$ cat config.mk
export PLATFORM = asap7
export DESIGN_NAME = wishbone_cfg_master
export DESIGN_NICKNAME = d
export VERILOG_FILES = /design/src/rtl/wishbone_cfg_master_pkg.sv /design/src/rtl/wbm_single_xfer.sv /design/src/rtl/wishbone_cfg_master.sv
export SDC_FILE = /design/constraint.sdc
export NUM_CORES = 1
export LEC_CHECK = 0
export BUFFER_PORTS_ARGS = -buffer_cell BUFx2_ASAP7_75t_R
export CAP_MARGIN = 15
export CORE_MARGIN = 0.5
export CORE_UTILIZATION = 25
export CORNER = BC
export CTS_BUF_LIST = BUFx4_ASAP7_75t_R BUFx8_ASAP7_75t_R
export DETAILED_ROUTE_END_ITERATION = 7
export PLACE_DENSITY = 0.52
export REMOVE_ABC_BUFFERS = 1
export SETUP_SLACK_MARGIN = 20.0
export SYNTH_ARGS = -nofsm -noshare
export SYNTH_HDL_FRONTEND = slang
export SYNTH_SLANG_ARGS = --single-unit
$ cat constraint.sdc
# times in ps, capacitances in fF
create_clock -name wb_clk_i -period 320 [get_ports wb_clk_i]
set_clock_uncertainty 5 [all_clocks]
set_input_delay 96 -clock wb_clk_i [delete_from_list [all_inputs] [get_ports wb_clk_i]]
set_output_delay 96 -clock wb_clk_i [all_outputs]
set_load 10 [all_outputs]
$ cat src/rtl/wishbone_cfg_master_pkg.sv
// Shared definitions for the CGRA config Wishbone master: CSR map offsets, FSM state codes
// and default timing parameters.
package wishbone_cfg_master_pkg;

  localparam logic [31:0] CsrAddrOff  = 32'h00;
  localparam logic [31:0] CsrWdataOff = 32'h04;
  localparam logic [31:0] CsrRdataOff = 32'h08;
  localparam logic [31:0] CsrWriteOff = 32'h0C;
  localparam logic [31:0] CsrReadOff  = 32'h10;

  localparam int unsigned DefaultReadWait = 4;
  localparam int unsigned DefaultTimeout  = 16;

  typedef logic [3:0] state_t;

  localparam state_t StIdle   = 4'd0;
  localparam state_t StWAddr  = 4'd1;
  localparam state_t StWData  = 4'd2;
  localparam state_t StWPulse = 4'd3;
  localparam state_t StRAddr  = 4'd4;
  localparam state_t StRSet   = 4'd5;
  localparam state_t StRWait  = 4'd6;
  localparam state_t StRData  = 4'd7;
  localparam state_t StRClr   = 4'd8;
  localparam state_t StRsp    = 4'd9;

  function automatic logic is_bus_phase(input state_t st);
    return (st inside {StWAddr, StWData, StWPulse, StRAddr, StRSet, StRData, StRClr});
  endfunction

endpackage

$ cat src/rtl/wbm_single_xfer.sv
// Single Wishbone transfer engine: registers one request, holds it until ack (or abort when
// WBM_TIMEOUT_EN is defined) and never accepts a new start while stb is still high.
module wbm_single_xfer
  import wishbone_cfg_master_pkg::*;
#(
  parameter int unsigned TIMEOUT = DefaultTimeout
) (
  input  logic        clk_i,
  input  logic        rst_i,
  input  logic        start_i,
  input  logic        we_i,
  input  logic [31:0] adr_i,
  input  logic [31:0] dat_i,
  output logic        done_o,
  output logic [31:0] rdata_o,
  output logic        timeout_o,
  output logic        wb_cyc_o,
  output logic        wb_stb_o,
  output logic        wb_we_o,
  output logic [3:0]  wb_sel_o,
  output logic [31:0] wb_adr_o,
  output logic [31:0] wb_dat_o,
  input  logic [31:0] wb_dat_i,
  input  logic        wb_ack_i
);

  logic        stb_q, stb_d;
  logic        we_q, we_d;
  logic [31:0] adr_q, adr_d;
  logic [31:0] dat_q, dat_d;

  // An ack seen while stb is low is not ours.
  assign done_o  = stb_q & wb_ack_i;
  assign rdata_o = wb_dat_i;

`ifdef WBM_TIMEOUT_EN
  localparam logic [7:0] TmoLast = 8'(TIMEOUT - 1);

  logic [7:0] tmo_cnt_q, tmo_cnt_d;

  assign timeout_o = stb_q & ~wb_ack_i & (tmo_cnt_q == TmoLast);

  always_comb begin
    tmo_cnt_d = tmo_cnt_q;
    if (!stb_q && start_i) begin
      tmo_cnt_d = '0;
    end else if (stb_q) begin
      tmo_cnt_d = tmo_cnt_q + 8'd1;
    end
  end

  always_ff @(posedge clk_i) begin
    if (rst_i) begin
      tmo_cnt_q <= '0;
    end else begin
      tmo_cnt_q <= tmo_cnt_d;
    end
  end
`else
  localparam int unsigned UnusedTimeout = TIMEOUT;
  assign timeout_o = 1'b0;
`endif

  always_comb begin
    stb_d = stb_q;
    we_d  = we_q;
    adr_d = adr_q;
    dat_d = dat_q;
    if (!stb_q) begin
      if (start_i) begin
        stb_d = 1'b1;
        we_d  = we_i;
        adr_d = adr_i;
        dat_d = dat_i;
      end
    end else if (wb_ack_i || timeout_o) begin
      stb_d = 1'b0;
    end
  end

  always_ff @(posedge clk_i) begin
    if (rst_i) begin
      stb_q <= 1'b0;
      we_q  <= 1'b0;
      adr_q <= '0;
      dat_q <= '0;
    end else begin
      stb_q <= stb_d;
      we_q  <= we_d;
      adr_q <= adr_d;
      dat_q <= dat_d;
    end
  end

  assign wb_cyc_o = stb_q;
  assign wb_stb_o = stb_q;
  assign wb_we_o  = we_q;
  assign wb_sel_o = {4{stb_q}};
  assign wb_adr_o = adr_q;
  assign wb_dat_o = dat_q;

endmodule

$ cat src/rtl/wishbone_cfg_master.sv
// CGRA config Wishbone master: expands one write/read command into single CSR transfers.
// Optional per-phase abort lives in wbm_single_xfer under WBM_TIMEOUT_EN.
module wishbone_cfg_master
  import wishbone_cfg_master_pkg::*;
#(
  parameter logic [31:0] WISHBONE_BASE_ADDR = 32'h3000_0000,
  parameter int unsigned READ_WAIT          = DefaultReadWait,
  parameter int unsigned TIMEOUT            = DefaultTimeout
) (
  input  logic        wb_clk_i,
  input  logic        wb_rst_i,
  input  logic        cmd_valid,
  output logic        cmd_ready,
  input  logic        cmd_write,
  input  logic [31:0] cmd_addr,
  input  logic [31:0] cmd_wdata,
  output logic        rsp_valid,
  input  logic        rsp_ready,
  output logic [31:0] rsp_rdata,
  output logic        rsp_err,
  output logic        wbm_cyc_o,
  output logic        wbm_stb_o,
  output logic        wbm_we_o,
  output logic [3:0]  wbm_sel_o,
  output logic [31:0] wbm_adr_o,
  output logic [31:0] wbm_dat_o,
  input  logic [31:0] wbm_dat_i,
  input  logic        wbm_ack_i,
  output logic        busy
);

  localparam logic [7:0] WaitInit = 8'(READ_WAIT);

  state_t      state_q, state_d;
  logic        start_q, start_d;
  logic [7:0]  wait_q, wait_d;
  logic [31:0] addr_q, addr_d;
  logic [31:0] wdata_q, wdata_d;
  logic        cmd_ready_q, cmd_ready_d;
  logic        busy_q, busy_d;
  logic        rsp_valid_q, rsp_valid_d;
  logic [31:0] rsp_rdata_q, rsp_rdata_d;
  logic        rsp_err_q, rsp_err_d;

  logic        xfer_we;
  logic [31:0] xfer_adr;
  logic [31:0] xfer_dat;
  logic        xfer_done;
  logic [31:0] xfer_rdata;
  logic        xfer_tmo;

  // The engine latches these in the first cycle of each phase, while start_q is high.
  always_comb begin
    xfer_we  = 1'b1;
    xfer_adr = WISHBONE_BASE_ADDR;
    xfer_dat = '0;
    case (state_q)
      StWAddr, StRAddr: begin
        xfer_adr = WISHBONE_BASE_ADDR + CsrAddrOff;
        xfer_dat = addr_q;
      end
      StWData: begin
        xfer_adr = WISHBONE_BASE_ADDR + CsrWdataOff;
        xfer_dat = wdata_q;
      end
      StWPulse: begin
        xfer_adr = WISHBONE_BASE_ADDR + CsrWriteOff;
        xfer_dat = 32'd1;
      end
      StRSet: begin
        xfer_adr = WISHBONE_BASE_ADDR + CsrReadOff;
        xfer_dat = 32'd1;
      end
      StRData: begin
        xfer_we  = 1'b0;
        xfer_adr = WISHBONE_BASE_ADDR + CsrRdataOff;
      end
      StRClr: begin
        xfer_adr = WISHBONE_BASE_ADDR + CsrReadOff;
      end
      default: ;
    endcase
  end

  always_comb begin
    state_d     = state_q;
    start_d     = 1'b0;
    wait_d      = wait_q;
    addr_d      = addr_q;
    wdata_d     = wdata_q;
    cmd_ready_d = cmd_ready_q;
    busy_d      = busy_q;
    rsp_valid_d = rsp_valid_q;
    rsp_rdata_d = rsp_rdata_q;
    rsp_err_d   = rsp_err_q;

    case (state_q)
      StIdle: begin
        if (cmd_valid) begin
          addr_d      = cmd_addr;
          wdata_d     = cmd_wdata;
          state_d     = cmd_write ? StWAddr : StRAddr;
          start_d     = 1'b1;
          cmd_ready_d = 1'b0;
          busy_d      = 1'b1;
          rsp_rdata_d = '0;
          rsp_err_d   = 1'b0;
        end
      end
      StWAddr: if (xfer_done) begin
        state_d = StWData;
        start_d = 1'b1;
      end
      StWData: if (xfer_done) begin
        state_d = StWPulse;
        start_d = 1'b1;
      end
      StRAddr: if (xfer_done) begin
        state_d = StRSet;
        start_d = 1'b1;
      end
      StRSet: if (xfer_done) begin
        if (READ_WAIT == 0) begin
          state_d = StRData;
          start_d = 1'b1;
        end else begin
          state_d = StRWait;
          wait_d  = WaitInit;
        end
      end
      StRWait: begin
        if (wait_q <= 8'd1) begin
          state_d = StRData;
          start_d = 1'b1;
        end else begin
          wait_d = wait_q - 8'd1;
        end
      end
      StRData: if (xfer_done) begin
        rsp_rdata_d = xfer_rdata;
        state_d     = StRClr;
        start_d     = 1'b1;
      end
      StWPulse, StRClr: if (xfer_done) begin
        state_d     = StRsp;
        rsp_valid_d = 1'b1;
      end
      StRsp: begin
        if (rsp_ready) begin
          state_d     = StIdle;
          rsp_valid_d = 1'b0;
          cmd_ready_d = 1'b1;
          busy_d      = 1'b0;
        end
      end
      default: state_d = StIdle;
    endcase

    // Aborted phase: skip everything that is left and report the error.
    if (xfer_tmo && is_bus_phase(state_q)) begin
      state_d     = StRsp;
      start_d     = 1'b0;
      rsp_valid_d = 1'b1;
      rsp_err_d   = 1'b1;
      rsp_rdata_d = '0;
    end
  end

  always_ff @(posedge wb_clk_i) begin
    if (wb_rst_i) begin
      state_q     <= StIdle;
      start_q     <= 1'b0;
      wait_q      <= '0;
      addr_q      <= '0;
      wdata_q     <= '0;
      cmd_ready_q <= 1'b1;
      busy_q      <= 1'b0;
      rsp_valid_q <= 1'b0;
      rsp_rdata_q <= '0;
      rsp_err_q   <= 1'b0;
    end else begin
      state_q     <= state_d;
      start_q     <= start_d;
      wait_q      <= wait_d;
      addr_q      <= addr_d;
      wdata_q     <= wdata_d;
      cmd_ready_q <= cmd_ready_d;
      busy_q      <= busy_d;
      rsp_valid_q <= rsp_valid_d;
      rsp_rdata_q <= rsp_rdata_d;
      rsp_err_q   <= rsp_err_d;
    end
  end

  wbm_single_xfer #(
    .TIMEOUT(TIMEOUT)
  ) u_xfer (
    .clk_i    (wb_clk_i),
    .rst_i    (wb_rst_i),
    .start_i  (start_q),
    .we_i     (xfer_we),
    .adr_i    (xfer_adr),
    .dat_i    (xfer_dat),
    .done_o   (xfer_done),
    .rdata_o  (xfer_rdata),
    .timeout_o(xfer_tmo),
    .wb_cyc_o (wbm_cyc_o),
    .wb_stb_o (wbm_stb_o),
    .wb_we_o  (wbm_we_o),
    .wb_sel_o (wbm_sel_o),
    .wb_adr_o (wbm_adr_o),
    .wb_dat_o (wbm_dat_o),
    .wb_dat_i (wbm_dat_i),
    .wb_ack_i (wbm_ack_i)
  );

  assign cmd_ready = cmd_ready_q;
  assign busy      = busy_q;
  assign rsp_valid = rsp_valid_q;
  assign rsp_rdata = rsp_rdata_q;
  assign rsp_err   = rsp_err_q;

endmodule

==> flow_summary.yaml, run 1 <==
floorplanning:
  ioPinCount: 209
  die-area_um2: 445
  core_area_um2: 400
  initial_core_util: 0.252
  core.rowCount: 74
  fp.dieH_um: 21.1
  die_w_um: 21.1
cts:
  post-cts-setup-buffer-count: 0
  cts_root_buf: "BUFx4"
  clk_path_buf_depth: 2
  numCtsBuffers: 17
  clock_latency_ps: 60
  htreeDepth: 4
  cts_tree: "built"
  cts_sinks: 150
  clk_pin_slew_ps: 15
  postCtsHoldBufs: 0
  cts_resized: 0
routing:
  wire_per_inst_um: 2.10
  wirelength_um: 2280
  routed_via_density: 6.63
  drt_iter0_markers: 115
  vias: 7208
  ant_nets: 0
  wl_m4_um: 153
  drt_pre_antenna_iters: 3
  wl_m3_um: 1040
  drc: 0
  m2_length_um: 975
yosys:
  syn_avg_cell_area_um2: 0.131
  yosysUniqueCellTypes: 37
  syn-instance-count: 773
  yosys_warnings: 1
  ys_seq_elements: 150
  netlist_area_um2: 101
  synth.yosys.seq_area_share: 0.433
flow_run:
  maxCapViolations: 0
worst_hold_path:
  min_from: "wait_q[7]"
  hp-class: "reg -> reg"
timing:
  final.setup.tns_ps: 0
  hold_viol: 0
  setup_viol: 0
  drv_slew: 0
  maxSlewHeadroom: 0.614
  worst_pin_slew_ps: 124
  period_minus_slack_ps: 278
  timing.fmax_ghz: 3.60
  rsz0062_at_grt: "false"
  fin_crit_sh: 0.868
finish:
  syn2layout_area_growth_pct: 17.7
  final_nets: 1030
  antennaDiodeCount: 0
  nFillCells: 1843
  seqCellArea_um2: 43.7
  fin_cells: 1088
  multiInputGateArea_um2: 45.8
  drive_above_1_share: 0.423
power:
  powerDensity_mw_per_mm2: 24400
  vdd_ir_drop_max_mv: 5.75
  leakage_nw: 72.1
setup_path:
  startpoint: "u_xfer.wb_cyc_o"
  rr_startpoint: "state_q[2]"
  rrSetupSlack_ps: 73
  crit_arrival_ps: 177
  cp.required_ps: 219
  start_kind: "register"
  crit_type: "reg -> out"
  crit_path_end_kind: "output pin"
  path_max_fanout: 9
placement:
  placed_cells_incl_taps: 1057
  port_buffers: 180
  hpwl_um: 1570
  gp_congestion: 0.533
global_route:
  grt_pass1_wl_um: 3520
  grt_pass1_vias: 6991
  overflow: 0
  grt_max_degree: 67
  grt.total_usage: 0.0622
status:
  status: "completed"
synthesized netlist by cell type:
cell type  instances  area share
BUFx4f             7      0.0081
AND4x1             6      0.0061
AND3x1            42       0.036
AO22x1             3      0.0039
AO32x1             2      0.0023
BUFx6f             4      0.0058
OA31x2             2      0.0043
AOI221x1           1      0.0020
OA21x2            39       0.039
OR4x1              5      0.0051
OR2x2              1     0.00087
INVx2              1     0.00058
XNOR2x2            1      0.0016
NAND3x1            1      0.0016
OAI21x1            3      0.0035
INVx1             88       0.038
AOI211x1           2      0.0035
OA211x2           73       0.084
AO31x2             1      0.0023
AND4x2             1      0.0012
BUFx3              4      0.0035
XOR2x2             2      0.0032
DFFHQNx1         150        0.43
AND2x2             7      0.0061
NOR3x1             1      0.0016
TIELOx1            1     0.00043
AO21x1            48       0.042
BUFx4              1      0.0010
OR5x1              1      0.0012
AO222x2            1      0.0017
OA22x2            31       0.045
AOI21x1           36       0.042
NAND2x1           78       0.068
BUFx2             77       0.056
AND2x4             2      0.0029
NOR2x1            42       0.036
OR3x1              8      0.0069
power by group:
group	internal [W]	switching (W)
clock	0.000270	0.000310
sequential	0.000999	0.000108
combinational	0.000456	0.000758
state kept, by name (all words and copies together) (netlist names):
name	cells
busy	1
addr_q	32
rsp_rdata	32
state_q	4
rsp_valid	1
start_q	1
u_xfer.wb_adr_o	4
cmd_ready	1
wait_q	8
u_xfer.wb_we_o	1
u_xfer.wb_cyc_o	1
u_xfer.wb_dat_o	32
wdata_q	32
through the flow:
step | power, W | hold WS, ps | setup slack [ps] | utilization | instance area (um^2)
final | 0.00290 | 30.8 | 42.3 | 0.297 | 119
after global routing | 0.00300 | 32.4 | 31.1 | 0.297 | 119
after global placement | 0.00235 | 30.7 | 59.0 | 0.286 | 114
after floorplan | 0.00224 | 29.0 | -167 | - | 94.7
after CTS | 0.00292 | 31.0 | 40.3 | 0.297 | 119
after detailed placement | 0.00235 | 30.7 | 57.8 | 0.286 | 114
cell type report:
cell class                 instances  area share
multi-input combinational        440       0.386
sequential                       150       0.368
timing repair buffer             202       0.130
tap                              148      0.0363
inverter                          89      0.0330
clock buffer                      18      0.0253
clock inverter                    13      0.0121
tie                               28      0.0103
cell families after synthesis:
family | count (synthesis) | synth area share
compound gates | 242 | 0.275
buf+inv | 182 | 0.113
other cells | 1 | 0.000433
simple gates | 195 | 0.174
xor+xnor | 3 | 0.00477
flops | 150 | 0.433
placed cells by master (no fill, tap or decap), drive strengths merged, types with 5 or more instances in the layout:
master and count:
AND2 9, INV 101, OA22 31, OA211 73, AND3 42, AND4 7
BUF 220, OR4 5, AO21 48, OR3 8, OA21 39, TIELO 28
DFFHQN 150, AOI21 36, NAND2 78, NOR2 42
final timing paths:
check,cells past startpoint,to
worst max-delay path,2,wbm_sel_o[0]
worst min-delay path,1,wait_q[7]
worst max register to register,5,wdata_q[10]
worst min register to register,1,wait_q[7]
layer usage:
metal	global-route usage	share of wire
M5	0.0243	0.049
M3	0.115	0.46
M7	0	0
M6	0	0
M2	0.143	0.43
M4	0.0243	0.067
worst max-delay path, cell delays in order, from the launching register on:
cell      delay (ps)
DFFHQNx1          49
INVx1             32
BUFx2             34
Power figures use the tool's default switching activity.
==> run 2: changes to the inputs <==
--- a/config.mk
+++ b/config.mk
@@ -12,7 +12,6 @@
 export CORNER = BC
 export CTS_BUF_LIST = BUFx4_ASAP7_75t_R BUFx8_ASAP7_75t_R
 export DETAILED_ROUTE_END_ITERATION = 7
-export PLACE_DENSITY = 0.52
 export REMOVE_ABC_BUFFERS = 1
 export SETUP_SLACK_MARGIN = 20.0
 export SYNTH_ARGS = -nofsm -noshare
==> constraint.sdc (replaced) <==
# times in ps, capacitances in fF
create_clock -name wb_clk_i -period 250 [get_ports wb_clk_i]
set_clock_uncertainty 5 [all_clocks]
set_input_delay 75 -clock wb_clk_i [delete_from_list [all_inputs] [get_ports wb_clk_i]]
set_output_delay 75 -clock wb_clk_i [all_outputs]
set_load 10 [all_outputs]
==> run 2 against run 1 <==
Sequential power grew 28%. Highest routed layer unchanged. Clock power grew 34%. Combinational power grew 32%. Power grew 31%. Global-route usage is essentially flat. Register-to-register slack lost 48 ps. Utilization grew 0.57 points. Non-clock buffer count grew 6. Count of clock-buffer cells in the layout shrank 1. Final cell count grew 0.64%. Final area grew 1.9%.
==> flow_summary.yaml, run 2 (synthesis results as in run 1) <==
placement:
  gp_congestion: 0.528
  port_buffers: 180
  hpwl_um: 1560
  pre_cts_slack_ps: 12.3
  postPlaceCellArea_um2: 115
finish:
  drive_above_1_share: 0.432
  antennaDiodeCount: 0
  finish.utilization: 0.303
  nFillCells: 1817
  final_cell_mix: "BUFx2, DFFHQNx1, INVx1"
  design_area_um2: 121
  final_nets: 1036
  syn2layout_area_growth_pct: 20.0
  final_common_cell: "BUFx2"
power:
  powerDensity_mw_per_mm2: 31400
  p_clk_frac: 0.205
  p_seq_frac: 0.373
  switchingPower_w: 0.00155
  vdd_ir_drop_max_mv: 7.12
  netSwitchingFraction: 0.409
  power_w: 0.00380
  leakage_nw: 74.2
  power_frac_comb: 0.421
  p_int_w: 0.00225
routing:
  drt_pre_antenna_iters: 3
  wl_m3_um: 1070
  drt_iter0_markers: 134
  drc: 0
  vias: 7278
  wirelength_um: 2290
  routed_via_density: 6.65
  ant_nets: 0
  wire_per_inst_um: 2.09
  m2_length_um: 945
  wl_m4_um: 169
floorplanning:
  die-area_um2: 445
  initial_core_util: 0.252
  ioPinCount: 209
  die_w_um: 21.1
  core_area_um2: 400
  fp.dieH_um: 21.1
  core.rowCount: 74
cts:
  cts_sinks: 150
  clock_latency_ps: 65
  postCtsHoldBufs: 0
  numCtsBuffers: 17
  clk_pin_slew_ps: 16
  cts_tree: "built"
  clk_path_buf_depth: 2
  htreeDepth: 4
  cts_root_buf: "BUFx4"
setup_path:
  critPathBufInv: 2
  cp.depth: 2
  rr_worst_depth: 5
  path_max_fanout: 7
  max_stage_delay_ps: 48
  rr_startpoint: "state_q[1]"
  path_delay_family: "flip-flops"
  startpoint: "u_xfer.wb_cyc_o"
  crit_path_end_kind: "output pin"
  start_kind: "register"
  cp_slowest_cell: "DFFHQNx2"
  crit_type: "reg -> out"
  crit_chain: "INVx4 -> BUFx4f"
  rr_endpoint: "wdata_q[10]"
  rrSetupSlack_ps: 25
  cp.required_ps: 170
  crit_arrival_ps: 148
timing:
  setup_viol: 0
  fin_crit_sh: 0.910
  period_minus_slack_ps: 228
  drv_slew: 0
  worst_pin_slew_ps: 104
  holdWs_ps: 23.7
  timing.fmax_ghz: 4.39
  maxSlewHeadroom: 0.677
  rsz0062_at_grt: "true"
  worst_slack_ps: 22.4
  hold_viol: 0
global_route:
  grt_pass1_vias: 7171
  grt_max_degree: 49
  overflow: 0
  grt.total_usage: 0.0627
  grt_pass1_wl_um: 3530
worst_hold_path:
  min_from: "cmd_addr[27]"
  min_to: "addr_q[27]"
  hp-class: "in -> reg"
  whs_path_depth: 2
status:
  status: "completed"
flow_run:
  maxCapViolations: 0
[run 2: cell count changes in the layout (fill, tap and decap cells not counted), moves of 3 or more]
cell,change
BUFx6f,+9
BUFx2,-7
BUFx4f,+4
CKINVDCx5p33,+3
INVx8,+4
[run 2: cell type report]
cell class / count / area, um^2 / area share
multi-input cells: 440 / 45.8 / 0.378
clock inverters: 15 / 2.46 / 0.0203
inverters: 89 / 3.98 / 0.0329
tie cells: 28 / 1.22 / 0.0101
clock buffers: 17 / 2.90 / 0.0239
flip-flops and latches: 150 / 43.8 / 0.361
repair buffers: 208 / 16.7 / 0.138
well taps: 148 / 4.32 / 0.0356
[run 2: per-layer routing]
layer	vias to the layer above	share of wire	track usage
M5	0	0.045	0.0237
M3	381	0.47	0.120
M2	3859	0.41	0.138
M6	0	0	0
M4	155	0.074	0.0264
M7	-	0	0
M1	2883	-	-
[run 2: worst max-delay path by stage]
| stage | to | slack [ps] |
|---|---|---|
| 3_5_place_dp | wdata_q[25] | 12 |
| 6_report | wbm_sel_o[0] | 22 |
| 5_1_grt | wbm_sel_o[0] | 14 |
| 2_1_floorplan | addr_q[0] | -237 |
| 4_1_cts | wbm_sel_o[1] | 18 |
| 3_3_place_gp | addr_q[16] | 14 |
[run 2: what timing repair did]
item / CTS / global route
endpoints found under the setup margin: 6 / 40
setup buffers: 1 / 1
resized for setup: 16 / 5
endpoints found under the hold margin: 0 / 0
[run 2: power by group through the flow]
stage	logic, W	clock network, W	registers, W
floorplan	0.00139	0	0.00141
global placement	0.00158	0	0.00145
detailed placement	0.00159	0	0.00145
CTS	0.00160	0.000797	0.00142
global route	0.00167	0.000826	0.00143
finish	0.00160	0.000780	0.00142
[run 2: per-stage QoR]
step           TNS [ps]  cells
2_1_floorplan    -24405    707
3_3_place_gp          0   1061
3_5_place_dp          0   1061
4_1_cts               0   1094
5_1_grt               0   1095
6_report              0   1095
